--- src/rtl/cp0_pkg.sv ---
// cp0_pkg: register numbers, exception codes and bit-field positions for the CP0 exception unit
package cp0_pkg;
  localparam logic [4:0] REG_SR = 5'd12, REG_CAUSE = 5'd13, REG_EPC = 5'd14, REG_PRID = 5'd15;
  localparam logic [4:0] EXC_INT = 5'd0, EXC_ADEL = 5'd4, EXC_ADES = 5'd5, EXC_RI = 5'd10, EXC_OV = 5'd12;
  localparam int SR_IE = 0, SR_EXL = 1, IM_LO = 10, IM_HI = 15;
  localparam int CAUSE_BD = 31, IP_LO = 10, IP_HI = 15, EXC_LO = 2, EXC_HI = 6;
  typedef enum logic {RUN, HANDLER} mode_e;
endpackage

--- src/rtl/cp0_exc_arbiter.sv ---
// cp0_exc_arbiter: decides whether to take an interrupt or exception this cycle and the ExcCode to record
module cp0_exc_arbiter
  import cp0_pkg::*;
(
  input  logic       en,
  input  logic [5:0] ip,
  input  logic [5:0] im,
  input  logic       ie,
  input  logic       exl,
  input  logic [4:0] exc_code,
  output logic       int_req,
  output logic       exc_req,
  output logic       take,
  output logic [4:0] exc_next
);
  assign int_req  = en & (|(ip & im)) & ie & ~exl;
  assign exc_req  = en & (|exc_code) & ~exl;
  assign take     = int_req | exc_req;
  assign exc_next = int_req ? EXC_INT : exc_code;
endmodule

--- src/rtl/cp0_exception_unit.sv ---
// cp0_exception_unit: CP0 SR/Cause/EPC/PRId registers, EXL mode FSM and fetch redirect
module cp0_exception_unit
  import cp0_pkg::*;
#(
  parameter logic [31:0] HANDLER_ADDR = 32'h0000_4180,
  parameter logic [31:0] PRID         = 32'h4D49_5053
) (
  input  logic        clk,
  input  logic        reset,
  input  logic [31:0] pc_m,
  input  logic        bd_m,
  input  logic [4:0]  exc_code_m,
  input  logic [5:0]  hw_int,
  input  logic        cp0_we,
  input  logic [4:0]  cp0_addr,
  input  logic [31:0] cp0_wdata,
  input  logic        eret_m,
  output logic [31:0] cp0_rdata,
  output logic        GOTO_HANDLER,
  output logic        ERET,
  output logic [31:0] EPC,
  output logic [31:0] handler_pc
);
  mode_e       mode_q, mode_d;
  logic [5:0]  im_q, ip_q;
  logic        ie_q, bd_q;
  logic [4:0]  exc_q, exc_next;
  logic [31:0] epc_q, sr_val, cause_val;
  logic        int_req, exc_req, take, exl, wr;
  assign exl = mode_q == HANDLER;
  assign wr  = cp0_we & ~take;
  cp0_exc_arbiter u_arb (
    .en(reset), .ip(ip_q), .im(im_q), .ie(ie_q), .exl(exl), .exc_code(exc_code_m),
    .int_req(int_req), .exc_req(exc_req), .take(take), .exc_next(exc_next)
  );
  assign GOTO_HANDLER = take;
  assign ERET         = reset & eret_m & ~take;
  assign EPC          = epc_q;
  assign handler_pc   = HANDLER_ADDR;
  // EXL: taking wins over return, return wins over a software write of SR.EXL
  always_comb
    mode_d = take ? HANDLER :
             ERET ? RUN :
             (wr && cp0_addr == REG_SR) ? (cp0_wdata[SR_EXL] ? HANDLER : RUN) : mode_q;
  always_ff @(posedge clk or negedge reset)
    if (!reset) mode_q <= RUN;
    else mode_q <= mode_d;
  always_ff @(posedge clk or negedge reset)
    if (!reset) begin
      im_q  <= '0;
      ie_q  <= 1'b0;
      ip_q  <= '0;
      bd_q  <= 1'b0;
      exc_q <= '0;
      epc_q <= '0;
    end else begin
      ip_q <= hw_int;
      if (take) begin
        bd_q  <= bd_m;
        exc_q <= exc_next;
        epc_q <= bd_m ? pc_m - 32'd4 : pc_m;
      end else if (wr) begin
        if (cp0_addr == REG_SR) begin
          im_q <= cp0_wdata[IM_HI:IM_LO];
          ie_q <= cp0_wdata[SR_IE];
        end
        if (cp0_addr == REG_EPC) epc_q <= cp0_wdata;
      end
    end
  assign sr_val    = {16'h0, im_q, 8'h0, exl, ie_q};
  assign cause_val = {bd_q, 15'h0, ip_q, 3'h0, exc_q, 2'h0};
  always_comb
    cp0_rdata = (cp0_addr == REG_SR)    ? sr_val :
                (cp0_addr == REG_CAUSE) ? cause_val :
                (cp0_addr == REG_EPC)   ? epc_q :
                (cp0_addr == REG_PRID)  ? PRID : 32'h0;
endmodule
--- config.mk ---
export PLATFORM = asap7
export DESIGN_NAME = cp0_exception_unit
export DESIGN_NICKNAME = d
export VERILOG_FILES = /design/src/rtl/cp0_pkg.sv /design/src/rtl/cp0_exc_arbiter.sv /design/src/rtl/cp0_exception_unit.sv
export SDC_FILE = /design/constraint.sdc
export NUM_CORES = 1
export LEC_CHECK = 0
export ABC_AREA = 0
export BUFFER_PORTS_ARGS = -buffer_cell BUFx2_ASAP7_75t_R
export CAP_MARGIN = 10
export CORE_UTILIZATION = 46
export CORNER = TC
export CTS_BUF_LIST = BUFx4_ASAP7_75t_R BUFx8_ASAP7_75t_R
export CTS_CLUSTER_DIAMETER = 10
export DETAILED_ROUTE_END_ITERATION = 10
export PLACE_DENSITY = 0.79
export SYNTH_ARGS = -nofsm -noshare
export SYNTH_HDL_FRONTEND = slang
export SYNTH_SLANG_ARGS = --single-unit
--- constraint.sdc ---
# times in ps, capacitances in fF
create_clock -name clk -period 460 [get_ports clk]
set_clock_uncertainty 15 [all_clocks]
set_input_delay 69 -clock clk [delete_from_list [all_inputs] [get_ports clk]]
set_output_delay 69 -clock clk [all_outputs]
set_load 2 [all_outputs]
== After elaboration in Yosys (flattened, before gate mapping) ==
Cells that the tools add are included.
Widths: inputs -> output; s select.

* Register bits after elaboration: 52
* Input port bits: 85
* Output and inout port bits: 98
* Word-level logic and storage cells: 45

* Add/subtract/negate cells: 1
* Eq/ne operators: 4
* Multiplexer cells: 13
* Bitwise gates (word level): 12
* Reductions and logical operators: 8

{| class="wikitable"
|+ Operator list
! cell !! count
|-
| $mux 32 || 7
|-
| $sub 32x3->32 const B || 1
|-
| $mux 31 || 1
|-
| $eq 5x4->1 const B || 4
|-
| $and 1x1->1 || 8
|-
| $and 6x6->6 || 1
|-
| $reduce_or 6->1 || 1
|-
| $mux 5 || 1
|-
| $reduce_or 5->1 || 1
|-
| $mux 1 || 4
|-
| $reduce_bool 2->1 || 2
|-
| $reduce_and 3->1 || 1
|-
| $reduce_bool 3->1 || 1
|-
| $not 1->1 || 2
|-
| $reduce_and 2->1 || 1
|-
| $logic_and 1x1->1 || 1
|-
| $or 1x1->1 || 1
|}

== Logic depth before layout (Yosys ltp) ==
Gate-level depths: netlist of the first run.

* Word-level depth: 12
* Gate-level depth with buffers: 7
* Gate-level depth less buffers: 6

== By module ==
A second synthesis of the first run with hierarchy kept.

* Cell total of the unflattened synthesis: 451
* Area, all modules: 57.839 um^2

{| class="wikitable"
|+ By module, submodules not included
! module !! instances !! cells an instance !! area an instance (um^2) !! seq. area each (um^2)
|-
| cp0_exception_unit || 1 || 434 || 55.987 || 19.712
|-
| cp0_exc_arbiter || 1 || 17 || 1.852 || 0.000
|}

== Worst setup path after synthesis of the first run ==
No wires, ideal clock.

* Path type: input to output
* From: input port cp0_addr[1]
* To: output port cp0_rdata[4]
* Arrival: 256.6 ps
* Data required time: 376.0 ps
* Slack: 119.4 ps
* Cell stages on the path: 6
* Path buffers: 3
* Cells stage by stage: INVx1 OR4x1 BUFx2 BUFx2 BUFx2 OAI21x1

* Longest elaborated chain between the ends: 5
* Elaborated cells on any way between the ends: 8
* Classes of those cells: eq/ne (4); mux (4)

{| class="wikitable"
|+ RTL lines
! element !! line !! source
|-
| start, declared || cp0_exception_unit.sv:15 || <nowiki>input logic [4:0] cp0_addr,</nowiki>
|-
| $eq 5x4->1 || cp0_exception_unit.sv:76 || <nowiki>(cp0_addr == REG_PRID) ? PRID : 32'h0;</nowiki>
|-
| $mux 31 || cp0_exception_unit.sv:76 ||
|-
| $mux 32 || cp0_exception_unit.sv:75 || <nowiki>(cp0_addr == REG_EPC) ? epc_q :</nowiki>
|-
| $mux 32 || cp0_exception_unit.sv:74 || <nowiki>(cp0_addr == REG_CAUSE) ? cause_val :</nowiki>
|-
| $mux 32 * || cp0_exception_unit.sv:73 || <nowiki>cp0_rdata = (cp0_addr == REG_SR) ? sr_val :</nowiki>
|-
| end, declared || cp0_exception_unit.sv:18 || <nowiki>output logic [31:0] cp0_rdata,</nowiki>
|}

Every way passes the cells marked *; elsewhere a longest branch is shown, timed or not.

== Worst setup path in the final report of the first run ==
* From: register mode_q, in the netlist exl
* To: output port ERET

* Longest elaborated chain between the ends: 5
* Elaborated cells on any way between the ends: 6
* Classes of those cells: bitwise (6)

{| class="wikitable"
|+ RTL lines
! element !! line !! source
|-
| start, declared || cp0_exception_unit.sv:24 || <nowiki>mode_e mode_q, mode_d;</nowiki>
|-
| start signal, assigned || cp0_exception_unit.sv:47 || <nowiki>else mode_q <= mode_d;</nowiki>
|-
| $not 1->1 * || cp0_exc_arbiter.sv:16, cp0_exc_arbiter.sv:17 ||
|-
| $and 1x1->1 (on tied branches) || cp0_exc_arbiter.sv:16, cp0_exc_arbiter.sv:17 ||
|-
| $or 1x1->1 * || cp0_exc_arbiter.sv:18 || <nowiki>assign take = int_req | exc_req;</nowiki>
|-
| $not 1->1 (no line) * || -- ||
|-
| $and 1x1->1 * || cp0_exception_unit.sv:37 || <nowiki>assign ERET = reset & eret_m & ~take;</nowiki>
|-
| end, declared || cp0_exception_unit.sv:20 || <nowiki>output logic ERET,</nowiki>
|}

Marks and branches as above.

==> run_results.csv, run 1 <==
group,metric,value,unit
synthesis,ys_ff_latch,52,
route,wire_per_inst,2.05,um
pwr,power.density,9300,nW/um^2
setup_path,cp_num_cells,6,
clocking,cts_setup_buffers,0,
pwr,p_leak,0.0512,uW
setup_path,cp-end-kind,"output port",
layout,area_growth,26.6,%
timing,hold_viol,0,
die,die_x,13.0,um
synthesis,synth-seq-area-share,35.4,%
route,drtIter0Drc,171,
clocking,clk_latency,59,ps
timing,tightest_slew,179,ps
setup_path,timing_worst_setup_path_type,"reg2out",
clocking,cts_buffer_depth,2,
timing,drv_slew,0,
global_routing,grt_max_degree,57,
timing,rsz0062_at_grt,"false",
setup_path,crit_path_end,"ERET",
synthesis,yosys.area_share.simple,23.2,%
synthesis,synth_comb_area_leader,"compound AO/OA/AOI/OAI gates",
die,core,118,sq um
route,vias,4743,
route,drtPass1Iterations,4,
layout,most-common-layout-cells,"156 x BUFx2, 55 x TIEHIx1, 52 x DFFASRHQNx1, 46 x NAND2x1, 45 x INVx1",
clocking,cts.sinks,52,
pwr,ir_worst_vdd,0.00453,V
run_status,status,"complete, no violations",
layout,layout-drive-gt1-share,42.3,%
setup_path,cp.arrival,307,ps
layout,seqCellArea,19.7,sq um
die,die_y,13.0,um
setup_path,slowest_delay,81,ps
timing,min_period_over_period,85.0,%
timing,fin_ws,68.8,ps
synthesis,synth-xor-area-share,6.62,%
layout,final_net_count,711,
timing,tns,0,ps
route,ant_nets,0,
setup_path,crit_path_start,"exl",
setup_path,cp_max_fo,17,
global_routing,grt-ovfl-total,0,
synthesis,synthCells,428,
route,via_per_inst,6.71,
timing,setup_viol,0,
placed_design,dp_hpwl,1120,um
route,drt_wl_total,1450,um
synthesis,synth_compound_area_share,23.8,%
worst_hold_path,hp-class,"in2reg",
placed_design,port_buffers,150,
setup_path,reg2reg_slack,115,ps
layout,multiInputGateArea,29.8,sq um
layout,layoutNonFillerInstCount,707,
layout,antenna_cells,0,
timing,holdWs,7.87,ps
timing,relSlewSlack,44.2,%
die,io_pins,183,
setup_path,critical_path.top_delay_family,"simple AND/OR/NAND/NOR gates",
clocking,cts_buffers,5,
synthesis,yosys_warnings,1,
job,cap_violations,0,
synthesis,synth_cell_types,33,
setup_path,start_kind,"flop",
placed_design,placed_cells,693,
synthesis,yosys.area_share.adder,0,%
timing,fin_crit,391,ps
clocking,clock-root-buffer,"BUFx4",
clocking,clkTransAtPathRegs,28,ps
timing,fmax,2560,MHz
die,row_count,40,
setup_path,r2r_end,"EPC[13]",
placed_design,gp_congestion,0.553,
setup_path,path_cells,"AND2x2 > AND2x2 > AOI21x1 > INVx2 > NOR2x1 > BUFx2",
setup_path,reg2reg_from,"exl",
global_routing,grt_pass1_wl,2230,um
route,drc_errors,0,
synthesis,syn_area,55.7,sq um
die,start_util,47.1,%
layout,final_common_cell,"BUFx2",
setup_path,crit_slowest_cell,"DFFASRHQNx1",
setup_path,rr_worst_depth,7,
setup_path,cp_common_cell,"AND2x2",
global_routing,grt_pass1_vias,4627,
die,die-area,169,sq um
clocking,cts-resized-gates,0,
clocking,cts_tree,"done",
clocking,htree_levels,2,
setup_path,crit_buf_inv,2,
placed_design,dp_slack,76.7,ps
layout,num-fill-cells,698,
setup_path,required,376,ps
synthesis,avgSynthCellArea,0.130,sq um
global_routing,grt.total_usage,10.3,%
through the flow:
step                instance area (sq um)  power, uW  util (%)
global placement                     69.3        585      58.5
detailed placement                   69.3        589      58.5
global route                         70.5        682      59.6
CTS                                  70.5        659      59.6
finish                               70.5        656      59.6
floorplan                            59.3        496         -
how the worst min path moves through the flow:
stage	depth (start not counted)	slack (ps)	from	endpoint
after floorplan	0	33	reset	EPC[0]
after global placement	1	59	hw_int[5]	ip_q[5]
after detailed placement	1	59	hw_int[1]	ip_q[1]
after CTS	2	7	hw_int[5]	ip_q[5]
after global routing	2	6	hw_int[1]	ip_q[1]
final	2	8	hw_int[1]	ip_q[1]
synthesized netlist by cell type:
cell / number / area share (%)
AND2x2: 7 / 1.1
AND3x1: 3 / 0.47
NAND2x1: 46 / 7.2
OR3x1: 21 / 3.3
OR2x6: 1 / 0.31
AO221x1: 1 / 0.26
OA22x2: 2 / 0.52
OAI22x1: 9 / 2.4
OR2x2: 6 / 0.94
DFFASRHQNx1: 52 / 35
AND4x1: 1 / 0.18
OA222x2: 4 / 1.3
OR4x1: 21 / 3.8
OA31x2: 1 / 0.39
AO211x2: 1 / 0.42
AOI21x1: 27 / 5.7
OR5x2: 1 / 0.24
AO21x1: 15 / 2.4
AND5x1: 1 / 0.21
XOR2x2: 19 / 5.5
OR4x2: 2 / 0.42
INVx1: 46 / 3.6
XNOR2x2: 4 / 1.2
TIELOx1: 1 / 0.079
OA211x2: 32 / 6.7
BUFx2: 52 / 6.8
OA21x2: 12 / 2.2
OR5x1: 10 / 2.1
AO32x1: 2 / 0.42
NOR2x1: 18 / 2.8
TIEHIx1: 1 / 0.079
OAI21x1: 6 / 1.3
BUFx3: 3 / 0.47
flip-flops by register name, indices dropped and copies added (netlist names):
name and flops:
exc_q 5, bd_q 1, EPC 32, exl 1, im_q 6, ie_q 1, ip_q 6
area by class of cell:
class / count / area share, %
inverters: 46 / 2.87
well taps: 80 / 3.31
clock inverters: 2 / 0.165
multi-input cells: 273 / 42.3
repair buffers: 164 / 17.2
clock buffers: 6 / 0.972
flip-flops and latches: 52 / 28.0
tie cells: 84 / 5.21
cell families (layout without fill, tap and decap cells):
family                 after synthesis  in the layout
buffers and inverters              101            218
flip-flops                          52             52
other                                2             84
AO/OA/AOI/OAI                      112            112
AND/OR/NAND/NOR                    138            138
XOR/XNOR                            23             23
power by group:
group          internal, uW  leakage [uW]  switching, uW
clock network          28.2      0.000938           42.8
logic                   156        0.0406            165
registers               213       0.00967           50.8
per-layer routing:
| layer | wire (um) | vias up | global-route usage, % | part of all wire, % |
|---|---|---|---|---|
| M7 | 0 | - | 0 | 0 |
| M6 | 0 | 0 | 0 | 0 |
| M5 | 88 | 0 | 3.91 | 6.1 |
| M4 | 224 | 96 | 4.88 | 15 |
| M3 | 653 | 396 | 19.6 | 45 |
| M2 | 483 | 2476 | 22.4 | 33 |
| M1 | - | 1775 | - | - |
repair_timing:
item                                    in CTS  in global routing
endpoints found under the setup margin       0                  0
endpoints found under the hold margin        6                  0
hold buffers                                 6                  0
No activity file was read; power rests on OpenSTA's default activity.
==> run 2, diff against run 1 <==
- PLACE_DENSITY: 0.79 -> 0.78
- SYNTH_HIERARCHICAL: default -> 1
- SYNTH_MINIMUM_KEEP_SIZE: default -> 0
==> run 2 against run 1 <==
Critical path depth rose by 1; final cell count grew 2.8%; clock power fell by 1%; sequential share of layout area down 0.69 points; largest power group unchanged.
==> run_results.csv, run 2 <==
group,metric,value,unit
synthesis,avgSynthCellArea,0.128,sq um
clocking,clk_latency,60,ps
setup_path,slowest_delay,73,ps
route,via_per_inst,6.85,
setup_path,required,376,ps
job,cap_violations,0,
global_routing,gr-usage-m4,3.91,%
clocking,cts_tree,"done",
layout,layout-drive-gt1-share,39.4,%
setup_path,cp.arrival,343,ps
layout,area_growth,25.2,%
run_status,status,"complete, no violations",
synthesis,synthCells,450,
worst_hold_path,hp-class,"in2reg",
die,die_y,13.2,um
die,row_count,41,
synthesis,syn_area,57.8,sq um
die,io_pins,183,
layout,seqCellArea,19.7,sq um
layout,most-common-layout-cells,"156 x BUFx2, 56 x INVx1, 55 x TIEHIx1, 52 x DFFASRHQNx1, 30 x NOR2x1",
synthesis,yosys_warnings,33,
timing,setup_viol,0,
timing,min_period_over_period,92.9,%
die,die-area,174,sq um
placed_design,port_buffers,150,
layout,multiInputGateArea,31.3,sq um
die,start_util,46.7,%
clocking,clkTransAtPathRegs,31,ps
route,drtPass1Iterations,4,
route,wire_per_inst,2.06,um
clocking,cts.sinks,52,
layout,largest_reg_flops,32,
setup_path,path_cells,"INVx1 > AO22x1 > OR3x1 > AO21x2 > BUFx6f > NOR2x1 > BUFx2",
route,drc_errors,0,
clocking,cts_buffers,5,
timing,hold_viol,0,
timing,rsz0062_at_grt,"false",
route,vias,4981,
timing,relSlewSlack,46.8,%
global_routing,grt.total_usage,10.3,%
global_routing,grt-ovfl-total,0,
pwr,power.density,8400,nW/um^2
pwr,power,607,uW
setup_path,cp_max_fo,26,
global_routing,busiest_layer,"M2",
clocking,cts_buffer_depth,2,
setup_path,critical_path.top_delay_family,"compound AO/OA/AOI/OAI gates",
placed_design,place_area,71.1,sq um
route,ant_nets,0,
clocking,clock-root-buffer,"BUFx4",
global_routing,use_m2,21.5,%
placed_design,dp_hpwl,1200,um
timing,drv_slew,0,
setup_path,start_kind,"flop",
setup_path,crit_slowest_cell,"DFFASRHQNx1",
layout,antenna_cells,0,
timing,fin_crit,427,ps
layout,num-fill-cells,673,
timing,tightest_slew,170,ps
pwr,ir_worst_vdd,0.00444,V
route,drt_wl_total,1500,um
global_routing,grt_pass1_vias,4732,
die,die_x,13.2,um
global_routing,grt_use_m3,19.8,%
pwr,p_leak,0.0509,uW
layout,final_common_cell,"BUFx2",
global_routing,grt_max_degree,59,
route,drtIter0Drc,143,
setup_path,timing_worst_setup_path_type,"reg2out",
clocking,htree_levels,2,
setup_path,crit_buf_inv,3,
die,core,124,sq um
layout,finish.utilization,58.4,%
clocking,cts_setup_buffers,0,
global_routing,grt_pass1_wl,2310,um
setup_path,cp-end-kind,"output port",
placed_design,gp_congestion,0.597,
timing,tns,0,ps
layout,fin_area,72.3,sq um
timing,fmax,2340,MHz
layout,final_net_count,729,
==> run 2: path summary, 6_finish.rpt <==
kind	start	to	slack [ps]	cells past startpoint
max	im_q[0]	ERET	33	7
min	hw_int[2]	ip_q[2]	6	2
max reg2reg	im_q[0]	im_q[5]	90	8
min in group asynchronous	reset	exc_q[4]	11	2
min reg2reg	im_q[2]	im_q[2]	58	2
max in group asynchronous	reset	EPC[29]	375	2
==> run 2: where the power goes <==
part | switching [uW] | internal [uW] | total [uW]
logic | 145 | 136 | 282
registers | 50.0 | 205 | 255
clock network | 46.7 | 23.5 | 70.2
total | 242 | 365 | 607
==> run 2: what timing repair did <==
item	in CTS	in global routing
hold buffers	6	0
endpoints found under the hold margin	6	0
resized for setup	0	0
==> run 2: cell type report <==
class	instances	share of cell area [%]
flip-flops and latches	52	27.3
well taps	82	3.31
clock inverters	3	0.383
tie cells	84	5.08
repair buffers	162	16.6
inverters	56	3.39
multi-input cells	283	43.3
clock buffers	5	0.706
==> run 2: layer usage <==
metal / vias up / wire length [um] / part of all wire [%]
M7: - / 0 / 0
M6: 0 / 0 / 0
M5: 4 / 130 / 8.7
M4: 119 / 174 / 12
M3: 412 / 687 / 46
M2: 2608 / 506 / 34
M1: 1838 / - / -
==> run 2: through the flow <==
stage | worst slack, ps | instances | hold WS [ps]
after floorplan | 113 | 532 | 32.8
after global placement | 82.3 | 713 | 58.0
after detailed placement | 77.0 | 713 | 58.3
after CTS | 30.8 | 727 | 5.02
after global routing | 16.9 | 727 | 2.47
final | 32.6 | 727 | 5.78
==> run 3, diff against run 2 <==
- CORE_MARGIN: default -> 1.2
- HOLD_SLACK_MARGIN: default -> 6.0
- PLACE_DENSITY: 0.78 -> 0.74
==> run 3 against run 2 <==
Worst setup slack got worse by 3.8 ps; worst hold slack improved by 6.3 ps; via count rose by 2.2%; total power rose by 0.29%; first-iteration DRC count shrank 6.3%; sequential share of layout area shrank 0.31 points; global-route usage is 0.26 points lower; largest power group unchanged.
==> run_results.csv, run 3 (synthesis results as in run 2) <==
group,metric,value,unit
placed_design,port_buffers,150,
run_status,status,"complete, no violations",
clocking,cts-resized-gates,0,
job,cap_violations,0,
global_routing,grt_max_degree,42,
route,drt_wl_total,1560,um
clocking,clk_latency,61,ps
timing,drv_slew,0,
timing,rsz0062_at_grt,"false",
clocking,cts_tree,"done",
timing,tightest_slew,126,ps
clocking,cts_buffer_depth,2,
placed_design,dp_hpwl,1240,um
timing,holdWs,12.1,ps
route,m3_wirelength,705,um
pwr,clkPwrFrac,12.0,%
timing,setup_viol,0,
layout,final_net_count,739,
pwr,power_switching,241,uW
timing,fmax,2320,MHz
global_routing,grt_pass1_wl,2360,um
die,die_y,13.6,um
route,wire_per_inst,2.12,um
setup_path,reg2reg_slack,97,ps
route,via_per_inst,6.92,
route,ant_nets,0,
placed_design,gp_congestion,0.551,
layout,area_growth,26.6,%
timing,tns,0,ps
die,die-area,185,sq um
layout,antenna_cells,0,
worst_hold_path,holdCritStartpoint,"pc_m[1]",
route,vias,5089,
timing,hold_viol,0,
route,drtPass1Iterations,6,
die,die_x,13.6,um
pwr,seq_power_share,41.7,%
timing,min_period_over_period,93.7,%
setup_path,reg2reg_from,"im_q[0]",
layout,num-fill-cells,688,
setup_path,cp_max_fo,31,
die,row_count,40,
pwr,p_sw_share,39.5,%
layout,most-common-layout-cells,"164 x BUFx2, 56 x INVx1, 55 x TIEHIx1, 52 x DFFASRHQNx1, 30 x NOR2x1",
clocking,cts_buffers,5,
worst_hold_path,worstHoldEndpoint,"EPC[1]",
pwr,ir_worst_vdd,0.00417,V
clocking,cts.sinks,52,
timing,relSlewSlack,60.5,%
route,dr_wl_m4,201,um
layout,layout-drive-gt1-share,40.3,%
clocking,htree_levels,2,
setup_path,required,376,ps
clocking,clock-root-buffer,"BUFx4",
pwr,p_leak,0.0523,uW
global_routing,grt_pass1_vias,4826,
setup_path,cp.arrival,347,ps
global_routing,grt.total_usage,10.0,%
setup_path,rr_worst_depth,8,
layout,largest_reg_flops,32,
setup_path,timing_worst_setup_path_type,"reg2out",
setup_path,r2r_end,"im_q[0]",
die,start_util,48.1,%
route,top_layer,"M5",
pwr,power.density,8320,nW/um^2
setup_path,start_kind,"flop",
pwr,power_frac_comb,46.3,%
pwr,internal-power,368,uW
route,drtIter0Drc,134,
clocking,clkTransAtPathRegs,31,ps
die,core,120,sq um
layout,final_common_cell,"BUFx2",
timing,fin_crit,431,ps
die,io_pins,183,
worst_hold_path,whs_path_depth,2,
route,drc_errors,0,
global_routing,grt-ovfl-total,0,
worst_hold_path,hp-class,"in2reg",
route,wl_m2,525,um
setup_path,cp-end-kind,"output port",
[run 3: changes by cell type in the layout (fill, tap and decap cells not counted), sizes merged]
| cell | before | now |
|---|---|---|
| INV | 59 | 58 |
| BUF | 167 | 178 |
[run 3: critical path, cell delays in order (launching register included)]
cell         delay [ps]
DFFASRHQNx1          76
INVx1                14
AO22x1               31
OR3x1                21
AO21x2               23
BUFx3                55
NOR2x1               28
BUFx2                28
[run 3: how the worst max path moves through the flow]
stage | end | startpoint | slack [ps]
floorplan | ERET | exc_code_m[4] | 113
global placement | ERET | reset | 81
detailed placement | ERET | reset | 78
CTS | ERET | im_q[0] | 34
global route | ERET | im_q[0] | 20
finish | ERET | im_q[0] | 29
[run 3: layer usage]
| layer | vias to the layer above | track usage, % |
|---|---|---|
| M7 | - | 0 |
| M6 | 0 | 0 |
| M5 | 0 | 4.84 |
| M4 | 110 | 3.85 |
| M3 | 437 | 19.0 |
| M2 | 2684 | 21.9 |
| M1 | 1858 | - |
[run 3: layout make-up]
cell class	instances	area, sq um	share of cell area, %
Multi-Input combinational cell	283	31.3	42.8
Inverter	56	2.45	3.35
Sequential cell	52	19.7	27.0
Clock inverter	2	0.190	0.259
Clock buffer	6	0.612	0.837
Tap cell	80	2.33	3.19
Timing Repair Buffer	172	12.9	17.6
Tie cell	84	3.67	5.02
[run 3: power groups by stage]
stage / clock network (uW) / registers (uW) / logic, uW
6_report: 73.1 / 254 / 282
5_1_grt: 77.6 / 258 / 297
4_1_cts: 73.6 / 254 / 282
3_5_place_dp: 0 / 258 / 280
3_3_place_gp: 0 / 257 / 276
2_1_floorplan: 0 / 250 / 199
[run 3: repair_timing]
item / 4_1_cts / 5_1_grt
hold buffers: 9 / 5
hold endpoints to repair: 19 / 5
setup buffers: 0 / 0
[run 3: metrics by stage]
step	instances	utilization [%]	cell area (sq um)	total power, uW	setup slack, ps
floorplan	532	-	61.3	449	113
global placement	713	59.4	71.3	533	80.5
detailed placement	713	59.4	71.3	537	78.1
CTS	730	60.6	72.8	610	34.1
global route	735	60.9	73.1	632	20.4
finish	735	60.9	73.1	609	28.8
